File: src/rtl/load_store_unit_if.sv
// Request/response and data-memory bus of the load/store unit.
// The unit itself connects through the slave view; the execute/memory side uses master.
interface load_store_unit_if #(
    parameter int ADDR_W = 5
);
    logic              req_valid;
    logic              req_ready;
    logic              req_we;
    logic [2:0]        req_funct3;
    logic [31:0]       req_addr;
    logic [31:0]       req_wdata;
    logic              resp_valid;
    logic [31:0]       resp_rdata;
    logic              resp_err;
    logic [ADDR_W-1:0] dm_addr;
    logic [31:0]       dm_wd;
    logic              dm_we;
    logic [31:0]       dm_rd;

    modport slave (
        input  req_valid, req_we, req_funct3, req_addr, req_wdata, dm_rd,
        output req_ready, resp_valid, resp_rdata, resp_err, dm_addr, dm_wd, dm_we
    );

    modport master (
        output req_valid, req_we, req_funct3, req_addr, req_wdata, dm_rd,
        input  req_ready, resp_valid, resp_rdata, resp_err, dm_addr, dm_wd, dm_we
    );
endinterface

File: src/rtl/load_store_unit.sv
// RV32I load/store unit over a word-wide data memory; sub-word stores use
// read-modify-write because the memory has only a whole-word write enable.
module load_store_unit #(
    parameter int ADDR_W = 5
) (
    input  logic            clk,
    input  logic            rst,
    load_store_unit_if.slave bus
);
    typedef enum logic [2:0] {IDLE, RD, MRG, WR, RESP} state_t;

    state_t            state_reg, state_next;
    logic              we_reg;
    logic [2:0]        funct3_reg;
    logic [ADDR_W-1:0] waddr_reg;
    logic [1:0]        lane_reg;
    logic [31:0]       wdata_reg;
    logic [31:0]       rdata_reg;
    logic              err_reg;

    logic              accept;
    logic              illegal;
    logic              misaligned;
    logic              req_err;
    logic [7:0]        byte_sel;
    logic [15:0]       half_sel;
    logic [31:0]       load_data;
    logic [31:0]       merge_word;
    logic              unused_addr_bits;

    // Address bits above the memory's reach are deliberately dropped (wrap-around).
    assign unused_addr_bits = ^bus.req_addr[31:ADDR_W+2];

    assign accept = bus.req_valid & bus.req_ready;

    always_comb begin
        illegal = (bus.req_funct3[1:0] == 2'b11) |
                  (bus.req_we ? bus.req_funct3[2] : (bus.req_funct3 == 3'b110));
        case (bus.req_funct3[1:0])
            2'b10:   misaligned = (bus.req_addr[1:0] != 2'b00);
            2'b01:   misaligned = bus.req_addr[0];
            default: misaligned = 1'b0;
        endcase
        req_err = illegal | misaligned;
    end

    assign byte_sel = bus.dm_rd[8*lane_reg +: 8];
    assign half_sel = lane_reg[1] ? bus.dm_rd[31:16] : bus.dm_rd[15:0];

    always_comb begin
        case (funct3_reg)
            3'b000:  load_data = {{24{byte_sel[7]}}, byte_sel};
            3'b001:  load_data = {{16{half_sel[15]}}, half_sel};
            3'b100:  load_data = {24'd0, byte_sel};
            3'b101:  load_data = {16'd0, half_sel};
            default: load_data = bus.dm_rd;
        endcase
    end

    // Per-byte merge: keep the memory byte unless this lane is the store target.
    generate
        for (genvar gi = 0; gi < 4; gi++) begin : g_merge
            logic byte_hit;
            logic half_hit;
            assign byte_hit = (funct3_reg[1:0] == 2'b00) && (lane_reg == 2'(gi));
            assign half_hit = (funct3_reg[1:0] == 2'b01) && (lane_reg[1] == 1'(gi / 2));
            assign merge_word[8*gi +: 8] = byte_hit ? wdata_reg[7:0] :
                                           half_hit ? wdata_reg[8*(gi % 2) +: 8] :
                                                      bus.dm_rd[8*gi +: 8];
        end
    endgenerate

    always_ff @(posedge clk) begin
        if (rst) begin
            state_reg  <= IDLE;
            we_reg     <= 1'b0;
            funct3_reg <= 3'd0;
            waddr_reg  <= '0;
            lane_reg   <= 2'd0;
            wdata_reg  <= 32'd0;
            rdata_reg  <= 32'd0;
            err_reg    <= 1'b0;
        end else begin
            state_reg <= state_next;
            if (accept) begin
                we_reg     <= bus.req_we;
                funct3_reg <= bus.req_funct3;
                waddr_reg  <= bus.req_addr[ADDR_W+1:2];
                lane_reg   <= bus.req_addr[1:0];
                wdata_reg  <= bus.req_wdata;
            end
            case (state_reg)
                IDLE: if (accept && req_err) begin
                    rdata_reg <= 32'd0;
                    err_reg   <= 1'b1;
                end
                WR: begin
                    rdata_reg <= 32'd0;
                    err_reg   <= 1'b0;
                end
                MRG: begin
                    rdata_reg <= we_reg ? 32'd0 : load_data;
                    err_reg   <= 1'b0;
                end
                default: ;
            endcase
        end
    end

    always_comb begin
        state_next     = state_reg;
        bus.req_ready  = 1'b0;
        bus.resp_valid = 1'b0;
        bus.dm_we      = 1'b0;
        bus.dm_wd      = 32'd0;
        bus.dm_addr    = waddr_reg;
        bus.resp_rdata = rdata_reg;
        bus.resp_err   = err_reg;
        case (state_reg)
            IDLE: begin
                bus.req_ready = ~rst;
                if (accept) begin
                    if (req_err)
                        state_next = RESP;
                    else if (bus.req_we && (bus.req_funct3 == 3'b010))
                        state_next = WR;
                    else
                        state_next = RD;
                end
            end
            RD:  state_next = MRG;
            MRG: begin
                state_next = RESP;
                if (we_reg) begin
                    bus.dm_we = ~rst;
                    bus.dm_wd = merge_word;
                end
            end
            WR: begin
                state_next = RESP;
                bus.dm_we  = ~rst;
                bus.dm_wd  = wdata_reg;
            end
            RESP: begin
                state_next     = IDLE;
                bus.resp_valid = ~rst;
            end
            default: state_next = IDLE;
        endcase
    end
endmodule

File: src/flat_wrapper.sv
// flat-port wrapper written by rule: the top's interface ports become plain ports
module load_store_unit_flat 
#(
    parameter int ADDR_W = 5
)
  (clk, rst, bus_req_valid, bus_req_we, bus_req_funct3, bus_req_addr, bus_req_wdata, bus_dm_rd, bus_req_ready, bus_resp_valid, bus_resp_rdata, bus_resp_err, bus_dm_addr, bus_dm_wd, bus_dm_we);
  load_store_unit_if #(.ADDR_W(ADDR_W)) bus_i ();
  input  logic clk;
  input  logic rst;
  input wire logic [$bits(bus_i.req_valid)-1:0] bus_req_valid;
  input wire logic [$bits(bus_i.req_we)-1:0] bus_req_we;
  input wire logic [$bits(bus_i.req_funct3)-1:0] bus_req_funct3;
  input wire logic [$bits(bus_i.req_addr)-1:0] bus_req_addr;
  input wire logic [$bits(bus_i.req_wdata)-1:0] bus_req_wdata;
  input wire logic [$bits(bus_i.dm_rd)-1:0] bus_dm_rd;
  output wire logic [$bits(bus_i.req_ready)-1:0] bus_req_ready;
  output wire logic [$bits(bus_i.resp_valid)-1:0] bus_resp_valid;
  output wire logic [$bits(bus_i.resp_rdata)-1:0] bus_resp_rdata;
  output wire logic [$bits(bus_i.resp_err)-1:0] bus_resp_err;
  output wire logic [$bits(bus_i.dm_addr)-1:0] bus_dm_addr;
  output wire logic [$bits(bus_i.dm_wd)-1:0] bus_dm_wd;
  output wire logic [$bits(bus_i.dm_we)-1:0] bus_dm_we;
  assign bus_i.req_valid = bus_req_valid;
  assign bus_i.req_we = bus_req_we;
  assign bus_i.req_funct3 = bus_req_funct3;
  assign bus_i.req_addr = bus_req_addr;
  assign bus_i.req_wdata = bus_req_wdata;
  assign bus_i.dm_rd = bus_dm_rd;
  assign bus_req_ready = bus_i.req_ready;
  assign bus_resp_valid = bus_i.resp_valid;
  assign bus_resp_rdata = bus_i.resp_rdata;
  assign bus_resp_err = bus_i.resp_err;
  assign bus_dm_addr = bus_i.dm_addr;
  assign bus_dm_wd = bus_i.dm_wd;
  assign bus_dm_we = bus_i.dm_we;
  load_store_unit #(.ADDR_W(ADDR_W)) u_core (.clk(clk), .rst(rst), .bus(bus_i));
endmodule
File: config.mk
export PLATFORM = ihp-sg13g2
export DESIGN_NAME = load_store_unit_flat
export DESIGN_NICKNAME = d
export VERILOG_FILES = /design/src/rtl/load_store_unit_if.sv /design/src/rtl/load_store_unit.sv /design/src/flat_wrapper.sv
export SDC_FILE = /design/constraint.sdc
export NUM_CORES = 1
export LEC_CHECK = 0
export BUFFER_PORTS_ARGS = -buffer_cell sg13g2_buf_2
export CORE_ASPECT_RATIO = 0.8
export CORE_MARGIN = 20
export CORE_UTILIZATION = 29
export CTS_BUF_LIST = sg13g2_buf_4 sg13g2_buf_8
export CTS_CLUSTER_SIZE = 7
export DETAILED_ROUTE_END_ITERATION = 10
export PLACE_DENSITY = 0.6
export SETUP_SLACK_MARGIN = 0.4
export SLEW_MARGIN = 20
export SYNTH_ARGS = -nofsm -noshare
export SYNTH_HDL_FRONTEND = slang
export SYNTH_SLANG_ARGS = --single-unit
File: constraint.sdc
create_clock -name clk -period 1.1 [get_ports clk]
set_input_delay 0.165 -clock clk [delete_from_list [all_inputs] [get_ports clk]]
set_output_delay 0.165 -clock clk [all_outputs]
set_load 0.01 [all_outputs]
== Word level (Yosys, flattened, before mapping) ==
Index checks and enable logic that the tools add are counted.

* Add/sub/neg operators: 0
* Multipliers: 0
* Divide/modulo/power cells: 0
* Magnitude comparators: 0
* Eq/ne operators: 18
* Shift operators: 1
* Muxes and demuxes: 27
* Bitwise operators: 5
* Reduce and logical (&&, ||, !) cells: 18

{| class="wikitable"
|+ Operators with widths
! operator !! number
|-
| $pmux 32 s4 || 1
|-
| $mux 32 || 3
|-
| $pmux 32 s3 || 1
|-
| $mux 8 || 8
|-
| $pmux 32 s2 || 1
|-
| $shiftx 32x6->8 || 1
|-
| $mux 16 || 1
|-
| $eq 3x3->1 const B || 4
|-
| $eq 3x2->1 const B || 3
|-
| $pmux 3 s3 || 1
|-
| $eq 2x2->1 const B || 4
|-
| $logic_and 1x1->1 || 8
|-
| $eq 2x1->1 const B || 3
|-
| $eq 3x1->1 const B || 2
|-
| $logic_not 3->1 || 2
|-
| $mux 3 || 2
|-
| $pmux 1 s2 || 3
|-
| $mux 1 || 5
|-
| $logic_not 2->1 || 2
|-
| $ne 2x1->1 const B || 2
|-
| $reduce_and 2->1 || 2
|-
| $reduce_bool 2->1 || 2
|-
| $reduce_bool 3->1 || 1
|-
| $mux 2 || 1
|-
| 4 further kinds || 6
|}

* Register bits: 79
* Latch bits: 0
* Bits in writable memories: 0
* Memory bits (read-only): 0
* Input port bits: 103
* Output and inout port bits: 73
* Word-level logic and storage cells: 77
* Memories: 0

== Depth between registers and ports, before layout ==
Gate-level depths: netlist (run 1).

* Word-level depth: 7
* Depth in mapped cells: 8
* Gate-level depth less buffers: 5

== Worst setup path before layout (run 1) ==
Ideal clock, no wire load.

* Kind: register to register
* Start: register u_core.state_reg[0]
* End: register u_core.funct3_reg[2]
* Setup time: 123 ps
* Arrival: 1035 ps
* Slack: -59 ps
* Cell stages (with the launch flop): 8
* Path buffers: 4
* Cells stage by stage: dfrbpq_1 buf_16 nor4_1 and2_1 buf_2 buf_8 buf_2 o21ai_1

* Cells in the longest elaborated chain, start to end: 3

{| class="wikitable"
|+ Ends and longest elaborated chain
! item !! RTL line !! text
|-
| start, declared || load_store_unit.sv:12 || <nowiki>state_t state_reg, state_next;</nowiki>
|-
| start signal, assigned || load_store_unit.sv:84 || <nowiki>state_reg <= state_next;</nowiki>
|-
| $logic_not 3->1 || load_store_unit.sv:119 || <nowiki>case (state_reg)</nowiki>
|-
| $mux 1 || load_store_unit.sv:119 ||
|-
| via bus_req_ready || flat_wrapper.sv:16 || <nowiki>output wire logic [$bits(bus_i.req_ready)-1:0] bus_req_ready;</nowiki>
|-
| $and 1x1->1 || load_store_unit.sv:34 || <nowiki>assign accept = bus.req_valid & bus.req_ready;</nowiki>
|-
| end signal, assigned || load_store_unit.sv:87 || <nowiki>funct3_reg <= bus.req_funct3;</nowiki>
|-
| end, declared || load_store_unit.sv:14 || <nowiki>logic [2:0] funct3_reg;</nowiki>
|}

The timed path passes the listed nets, and every way through them passes these cells.
A chain may end at the register's enable or synchronous reset.

== Worst setup path in the final report (run 1) ==
* Start: register u_core.lane_reg[1]
* End: output port bus_dm_wd[24]

* Cells in the longest elaborated chain, start to end: 5

{| class="wikitable"
|+ Ends and longest elaborated chain
! item !! RTL line !! text
|-
| start, declared || load_store_unit.sv:16 || <nowiki>logic [1:0] lane_reg;</nowiki>
|-
| start signal, assigned || load_store_unit.sv:89 || <nowiki>lane_reg <= bus.req_addr[1:0];</nowiki>
|-
| $eq 2x2->1 / $logic_and 1x1->1 (equally long branches) || load_store_unit.sv:65, load_store_unit.sv:66 ||
|-
| $logic_and 1x1->1 / $mux 8 (equally long branches) || load_store_unit.sv:65, load_store_unit.sv:68 ||
|-
| $mux 8 * || load_store_unit.sv:67 || <nowiki>assign merge_word[8*gi +: 8] = byte_hit ? wdata_reg[7:0] :</nowiki>
|-
| $mux 32 * || load_store_unit.sv:134 || <nowiki>if (we_reg) begin</nowiki>
|-
| $pmux 32 s2 * || load_store_unit.sv:119 ||
|-
| end, declared || flat_wrapper.sv:21 || <nowiki>output wire logic [$bits(bus_i.dm_wd)-1:0] bus_dm_wd;</nowiki>
|}

Mark *: on every way between the ends. The rest lies on a longest branch, timed or not.

==> flow_summary.ini, run 1 <==
[status]
outcome = finished with violations
violations = max-fanout violations, negative setup slack

[logic_synthesis]
yosysUniqueCellTypes = 30
yosysSeqAreaShare = 0.436
synth_seq_cells = 79
yosys.area.top_type_share = 0.436
synthesis.instances = 591
synth_area_leader_cell = dfrbpq_1
syn-cell-area_um2 = 8880
yosys-top-cells-area = dfrbpq_1, o21ai_1, nand2_1, mux2_1, nand2b_1
syn_avg_cell_area_um2 = 15.0
ys.flop_type = dfrbpq_1
yosysWarnings = 1

[critical_path]
crit_fanout = 8
rr_worst_depth = 9
r2r_slack_ps = -110
critPathCaptureType = primary output
worstReg2RegEnd = u_core.bus.resp_rdata[27]$_SDFFE_PP0P_
cpPeakStageDelay_ps = 200
critPathLaunchType = register
critical_path_arrival_ps = 1220
cp_num_buf_inv = 2
r2r-start = u_core.lane_reg[1]$_SDFFE_PP0P_
crit_type = register to primary output
path_cells = nor2b_2 -> nand2_2 -> buf_8 -> mux2_1 -> nor2_1 -> o21ai_1 -> buf_2
crit_family = simple AND/OR/NAND/NOR gates
cp.required_ps = 940
slowest_stage = dfrbpq_2

[layout]
fillerInstances = 1849
register_area_um2 = 3910
drive_above_1_share = 0.372
fin_nets = 1050
syn_to_final_growth_pct = 50.6
multi_input_area_um2 = 4560
diodes = 0

[floorplanning]
nWellTaps = 0
die_area_um2 = 46300
dieWidth_um = 236
start_util = 0.301
rows = 40
ios = 176
core-area_um2 = 29500
die_y_um = 197

[worst_hold_path]
min_path_cells = 3
min_to = u_core.wdata_reg[23]$_SDFFE_PP0P_
min_path_type = input pin to register
hold_path_startpoint = bus_req_wdata[23]

[detailed_routing]
drt_wl_total_um = 27000
post_drt_wl_per_cell_um = 28.2
drc = 0
via_count = 5100
postRouteAntennaNets = 0
first_pass_iters = 5
avgViaCountPerCell = 5.32
drtIter0Drc = 231

[timing]
tns_ps = -10080
rsz0062_at_grt = true
clock_skew_ps = 7.59
fin_ws_ps = -289
finalCritPeriodShare = 1.26
whs_ps = 86.2
fin_crit_ps = 1390
relSlewSlack = 0.901
setup-violations-final = 98
drv_fanout = 1
fmaxAchievable_mhz = 720
tightestPinTransition_ps = 248
slew_violations = 0
hold_viol_final = 0

[global_routing]
use_metal4 = 0.000187
use_metal2 = 0.174
gr-usage-all-layers = 0.0758
antenna_found_initial = 0
gr-total-overflow = 0
top_usage_layer = Metal2
grt_pass1_vias = 5310
grt_max_degree = 17
grt_first_pass_wirelength_um = 38400
metal3_usage = 0.133

[place]
dp_hpwl_um = 21600
port_buffers = 150
gp_congestion = 0.539
pre_cts_ws_ps = -94.6

[clocking]
tritoncts = built
path_clk_slew_ps = 30
worstSkewPairLatency_ps = 230
cts.path.max_buffers = 2
h-tree-depth = 4
cts-root-buf = buf_8
cts_made_buffers = 17
clock_sinks = 79

[power]
sw_frac_of_total = 0.199
comb_power_share = 0.166
p_total_mw = 7.38
seqPwrFrac = 0.567
power_leakage_nw = 1100
ir_drop_v = 0.0492
switchingPower_mw = 1.47
internal-power_mw = 5.91
powerDensity_nw_per_um2 = 552
clkPwrFrac = 0.267

[run]
drv_cap = 0
==> cell families after synthesis <==
family,Yosys count,share of synthesized area
AND/OR/NAND/NOR,231,0.217
buffers and inverters,76,0.0838
flip-flops,79,0.436
multiplexers,31,0.0633
AO/OA/AOI/OAI,173,0.199
other,1,0.000817
==> layout by cell type, fill, tap and decap left out, types with 33 or more instances in the layout <==
| master | count |
|---|---|
| buf_1 | 79 |
| buf_2 | 168 |
| buf_8 | 73 |
| dfrbpq_1 | 56 |
| inv_1 | 33 |
| nand2_1 | 44 |
| nand2_2 | 35 |
| nand2b_1 | 48 |
| o21ai_1 | 85 |
| tiehi | 79 |
==> through the flow <==
| step | area, um^2 | util | std cells |
|---|---|---|---|
| after floorplan | 9990 | - | 669 |
| after global placement | 11500 | 0.389 | 870 |
| after detailed placement | 11500 | 0.389 | 870 |
| after CTS | 12600 | 0.425 | 931 |
| after global routing | 13400 | 0.453 | 958 |
| final | 13400 | 0.453 | 958 |
==> metal layers <==
metal	wire length, um	share of wire	up-vias
Metal1	-	-	2723
Metal2	13800	0.51	2275
Metal3	12500	0.46	100
Metal4	658	0.024	2
Metal5	6	0.00022	-
==> area by class of cell <==
type / count / share of cell area
clock inverter: 13 / 0.00529
tie: 79 / 0.0429
sequential: 79 / 0.293
timing repair buffer: 314 / 0.279
multi-input combinational: 435 / 0.341
inverter: 21 / 0.00869
clock buffer: 17 / 0.0300
==> cells in the mapped netlist, types with 2 or more instances <==
master    count
nand2_1      79
buf_16        2
o21ai_1      85
buf_4         3
a21oi_1      26
a22oi_1      24
nor2_1       30
nor3_1        7
a221oi_1      8
buf_8         6
dfrbpq_1     79
nand2b_1     49
nor2b_1      16
a21o_1       29
mux2_1       31
nand3_1      21
buf_1        25
and2_1       18
nor4_1        4
inv_1        21
buf_2        19
==> worst max path at each step <==
| stage | startpoint | end | slack [ps] | cells after the start |
|---|---|---|---|---|
| after floorplan | u_core.state_reg[2]$_SDFFE_PP0P_ | u_core.bus.resp_err$_SDFFE_PP0P_ | 40 | 6 |
| after global placement | u_core.state_reg[1]$_SDFFE_PP0P_ | u_core.wdata_reg[16]$_SDFFE_PP0P_ | -70 | 7 |
| after global routing | u_core.lane_reg[1]$_SDFFE_PP0P_ | bus_dm_wd[20] | -380 | 8 |
| after detailed placement | u_core.state_reg[1]$_SDFFE_PP0P_ | u_core.wdata_reg[16]$_SDFFE_PP0P_ | -90 | 7 |
| after CTS | u_core.lane_reg[1]$_SDFFE_PP0P_ | bus_dm_wd[24] | -290 | 7 |
| final | u_core.lane_reg[1]$_SDFFE_PP0P_ | bus_dm_wd[24] | -290 | 7 |
==> power by group through the flow <==
stage / Combinational, mW / Clock (mW) / Sequential (mW)
global route: 1.32 / 2.15 / 4.19
detailed placement: 0.976 / 0 / 4.21
finish: 1.23 / 1.97 / 4.18
floorplan: 0.649 / 0 / 4.18
CTS: 1.10 / 2.03 / 4.18
global placement: 0.976 / 0 / 4.21
==> timing repair <==
action / in CTS / in global routing
setup endpoints to repair: 131 / 150
hold buffers: 0 / 0
setup buffers: 31 / 27
pin swaps: 31 / 37
resized for setup: 68 / 88
==> tightest hold or removal path, delay by kind of cell <==
| kind | cells | cell delay (ps) |
|---|---|---|
| AND/OR/NAND/NOR | 1 | 30 |
| buffers and inverters | 1 | 60 |
| AO/OA/AOI/OAI | 1 | 30 |
(Power assumes the default switching activity.)
==> run 2, diff against run 1 <==
--- a/config.mk
+++ b/config.mk
@@ -12,8 +12,10 @@
 export CTS_BUF_LIST = sg13g2_buf_4 sg13g2_buf_8
 export CTS_CLUSTER_SIZE = 7
 export DETAILED_ROUTE_END_ITERATION = 10
+export HOLD_SLACK_MARGIN = 0.15
 export PLACE_DENSITY = 0.6
 export SETUP_SLACK_MARGIN = 0.4
+export SKIP_CTS_REPAIR_TIMING = 1
 export SLEW_MARGIN = 20
 export SYNTH_ARGS = -nofsm -noshare
 export SYNTH_HDL_FRONTEND = slang
==> flow_summary.ini, run 2 (synthesis results as in run 1) <==
[status]
outcome = finished with violations
violations = max-fanout violations, negative setup slack

[layout]
diodes = 0
register_area_um2 = 3920
fin_nets = 1073
multi_input_area_um2 = 4500
syn_to_final_growth_pct = 55.0
final_common_cell = buf_2
layout_common_cells = buf_2, o21ai_1, tiehi, buf_8, buf_1
fin_cells = 981
fillerInstances = 1820
drive_above_1_share = 0.347

[timing]
rsz0062_at_grt = true
fin_crit_ps = 1400
relSlewSlack = 0.918
slew_violations = 0
finalCritPeriodShare = 1.27
tightestPinTransition_ps = 205
drv_fanout = 1
tns_ps = -10200
setup-violations-final = 80
clock_skew_ps = 6.17
hold_viol_final = 0
fin_ws_ps = -301
fmaxAchievable_mhz = 714

[power]
ir_drop_v = 0.0395
seqPwrFrac = 0.564
powerDensity_nw_per_um2 = 539
switchingPower_mw = 1.46
clkPwrFrac = 0.265
power_leakage_nw = 1080
internal-power_mw = 5.96
sw_frac_of_total = 0.196
comb_power_share = 0.171

[critical_path]
critPathCaptureType = primary output
critical_path_arrival_ps = 1240
cp.required_ps = 940
critPathLaunchType = register
crit_fanout = 8
crit_type = register to primary output

[floorplanning]
ios = 176
dieWidth_um = 236
die_y_um = 197
rows = 40
nWellTaps = 0
core-area_um2 = 29500
die_area_um2 = 46300
start_util = 0.301

[detailed_routing]
via_count = 5173
post_drt_wl_per_cell_um = 27.7
postRouteAntennaNets = 0
avgViaCountPerCell = 5.27
drtIter0Drc = 235
drc = 0
drt_wl_total_um = 27100
first_pass_iters = 4

[global_routing]
antenna_found_initial = 0
grt_max_degree = 17
grt_pass1_vias = 5161
use_metal4 = 0
gr-total-overflow = 0
use_metal2 = 0.167
grt_first_pass_wirelength_um = 37200
metal3_usage = 0.131
top_usage_layer = Metal2
gr-usage-all-layers = 0.0739

[clocking]
worstSkewPairLatency_ps = 230
cts.path.max_buffers = 2
cts_made_buffers = 17
clock_sinks = 79
cts-root-buf = buf_8
path_clk_slew_ps = 30
h-tree-depth = 4
tritoncts = built

[place]
port_buffers = 150
pre_cts_ws_ps = -94.6
dp_hpwl_um = 21600
gp_congestion = 0.539
dp_cells = 870

[worst_hold_path]
min_path_type = input pin to register

[run]
drv_cap = 0
-- run 2: worst paths after layout --
path	start	endpoint	slack [ps]	depth (start not counted)
min reg2reg	u_core.bus.dm_addr[2]$_SDFFE_PP0P_	u_core.bus.dm_addr[2]$_SDFFE_PP0P_	300	2
max	u_core.lane_reg[1]$_SDFFE_PP0P_	bus_dm_wd[24]	-300	7
max reg2reg	u_core.lane_reg[1]$_SDFFE_PP0P_	u_core.bus.resp_rdata[17]$_SDFFE_PP0P_	-110	9
min	bus_req_addr[1]	u_core.lane_reg[1]$_SDFFE_PP0P_	170	2
-- run 2: final cells by class --
class / instances / share of cell area
flip-flops and latches: 79 / 0.284
tie cells: 79 / 0.0416
clock inverters: 13 / 0.00514
inverters: 21 / 0.00843
repair buffers: 337 / 0.304
clock buffers: 17 / 0.0291
multi-input cells: 435 / 0.327
-- run 2: metrics by stage --
| stage | area (um^2) | power [mW] | hold WS (ps) | util |
|---|---|---|---|---|
| 3_3_place_gp | 11500 | 5.18 | 289 | 0.389 |
| 2_1_floorplan | 9990 | 4.83 | 258 | - |
| 3_5_place_dp | 11500 | 5.18 | 291 | 0.389 |
| 5_1_grt | 13800 | 7.72 | 155 | 0.466 |
| 4_1_cts | 12000 | 7.18 | 62.0 | 0.405 |
| 6_report | 13800 | 7.42 | 171 | 0.466 |
-- run 2: routing by layer --
layer   part of all wire  vias up  wire, um
Metal3              0.46      106     12600
Metal1                 -     2767         -
Metal5                 0        -         0
Metal2              0.51     2300     13800
Metal4             0.026        0       716
-- run 2: power groups by stage --
stage               logic (mW)  clock network [mW]  registers (mW)
global route              1.37                2.15            4.19
finish                    1.27                1.97            4.19
CTS                      0.982                2.03            4.17
floorplan                0.649                   0            4.18
global placement         0.976                   0            4.21
detailed placement       0.976                   0            4.21
-- run 2: worst max-delay path, stage by stage, from the launching register on --
cell	delay, ps
dfrbpq_2	200
nor2b_2	140
nand2_2	70
buf_8	100
mux2_1	160
nor2_2	40
o21ai_1	170
buf_2	140
==> run 3, diff against run 2 <==
--- a/config.mk
+++ b/config.mk
@@ -5,7 +5,7 @@
 export SDC_FILE = /design/constraint.sdc
 export NUM_CORES = 1
 export LEC_CHECK = 0
-export BUFFER_PORTS_ARGS = -buffer_cell sg13g2_buf_2
+export BUFFER_PORTS_ARGS = -buffer_cell sg13g2_buf_1
 export CORE_ASPECT_RATIO = 0.8
 export CORE_MARGIN = 20
 export CORE_UTILIZATION = 29
==> flow_summary.ini, run 3 (synthesis results as in run 1) <==
[status]
outcome = finished with violations
violations = max-fanout violations, negative setup slack

[detailed_routing]
wl_metal4_um = 794
drt_wl_total_um = 27700
metal3_length_um = 12700
drc = 0
avgViaCountPerCell = 5.26
first_pass_iters = 4
via_count = 5194
post_drt_wl_per_cell_um = 28.0
postRouteAntennaNets = 0
wl_metal2_um = 14100
drtIter0Drc = 240
top_layer = Metal4

[layout]
diodes = 0
register_area_um2 = 3920
fin_nets = 1078
utilization = 0.474
drive_above_1_share = 0.261
layout_common_cells = buf_1, o21ai_1, tiehi, buf_8, buf_2
final_common_cell = buf_1
multi_input_area_um2 = 4500
fin_cells = 988
fillerInstances = 1798
syn_to_final_growth_pct = 57.5

[timing]
fmaxAchievable_mhz = 715
rsz0062_at_grt = true
fin_crit_ps = 1400
setup-violations-final = 93
clock_skew_ps = 5.53
finalCritPeriodShare = 1.27
whs_ps = 174
relSlewSlack = 0.918
tightestPinTransition_ps = 205
slew_violations = 0
hold_viol_final = 0
drv_fanout = 1
fin_ws_ps = -300

[place]
port_buffers = 150
dp_hpwl_um = 21900
gp_congestion = 0.536
dp_cells = 884

[global_routing]
gr-total-overflow = 0
grt_pass1_vias = 5302
gr-usage-all-layers = 0.0758
antenna_found_initial = 0
grt_first_pass_wirelength_um = 38200
grt_max_degree = 17

[worst_hold_path]
min_to = u_core.bus.resp_rdata[0]$_SDFFE_PP0P_
min_path_cells = 3
hold_path_startpoint = bus_dm_rd[0]
min_path_type = input pin to register

[critical_path]
crit_fanout = 8
path_cells = nor2b_2 -> and2_2 -> buf_8 -> buf_8 -> o21ai_1 -> o21ai_1 -> buf_2
rr_worst_depth = 9
startpoint = u_core.state_reg[1]$_SDFFE_PP0P_
crit_family = buffers and inverters
r2r_slack_ps = -130
cpPeakStageDelay_ps = 190
critPathCaptureType = primary output
cp_num_buf_inv = 3
critPathLaunchType = register
worstReg2RegEnd = u_core.funct3_reg[1]$_SDFFE_PP0P_
crit_type = register to primary output
slowest_stage = o21ai_1
critical_path_arrival_ps = 1230
r2r-start = u_core.state_reg[1]$_SDFFE_PP0P_
cp.required_ps = 940

[clocking]
clock_sinks = 79
cts-root-buf = buf_8
tritoncts = built
cts.path.max_buffers = 2
h-tree-depth = 4
path_clk_slew_ps = 30
worstSkewPairLatency_ps = 240
cts_made_buffers = 17

[floorplanning]
rows = 40
die_area_um2 = 46300
core-area_um2 = 29500
ios = 176
nWellTaps = 0
start_util = 0.301
die_y_um = 197
dieWidth_um = 236

[power]
sw_frac_of_total = 0.200
clkPwrFrac = 0.267
ir_drop_v = 0.0119
powerDensity_nw_per_um2 = 538
power_leakage_nw = 1080
switchingPower_mw = 1.51
seqPwrFrac = 0.556
internal-power_mw = 6.01
comb_power_share = 0.177

[run]
drv_cap = 0
[run 3: changes by cell type in the layout (fill, tap and decap cells not counted), sizes merged]
cell	change
buf	+6
inv	+2
dlygate4sd3	-1
[run 3: through the flow]
step                setup WS, ps  area, um^2  setup TNS, ps  total power [mW]
floorplan                   44.0        9990              0              4.83
global placement           -77.9       11300          -3640              5.13
detailed placement          -110       11300          -4120              5.14
CTS                         -355       11700         -13200              7.16
global route                -368       14000         -16850              7.80
finish                      -300       14000         -11250              7.52
[run 3: power by group through the flow]
| stage | Clock, mW | Sequential [mW] | Combinational, mW |
|---|---|---|---|
| global route | 2.17 | 4.19 | 1.44 |
| floorplan | 0 | 4.18 | 0.649 |
| finish | 2.01 | 4.18 | 1.33 |
| global placement | 0 | 4.20 | 0.922 |
| CTS | 2.06 | 4.17 | 0.935 |
| detailed placement | 0 | 4.21 | 0.928 |
[run 3: routing by layer]
metal / GRT usage / vias up
Metal3: 0.133 / 107
Metal1: - / 2778
Metal5: 0 / -
Metal2: 0.174 / 2309
Metal4: 0 / 0
[run 3: how the worst max path moves through the flow]
stage / end / depth (start not counted) / slack [ps]
2_1_floorplan: u_core.bus.resp_err$_SDFFE_PP0P_ / 6 / 40
3_3_place_gp: bus_dm_wd[8] / 7 / -80
3_5_place_dp: u_core.bus.resp_rdata[2]$_SDFFE_PP0P_ / 6 / -110
4_1_cts: bus_dm_wd[25] / 7 / -360
5_1_grt: bus_dm_wd[4] / 9 / -370
6_report: bus_dm_wd[9] / 7 / -300
[run 3: cell type report]
type,count,area share
clock buffer,17,0.0287
inverter,21,0.00830
multi-input combinational,435,0.322
sequential,79,0.280
clock inverter,15,0.00584
tie,79,0.0410
timing repair buffer,342,0.314
[run 3: worst min-delay path, delay by kind of cell]
kind	cells	cell delay, ps
AO/OA/AOI/OAI	2	140
buffers and inverters	1	70
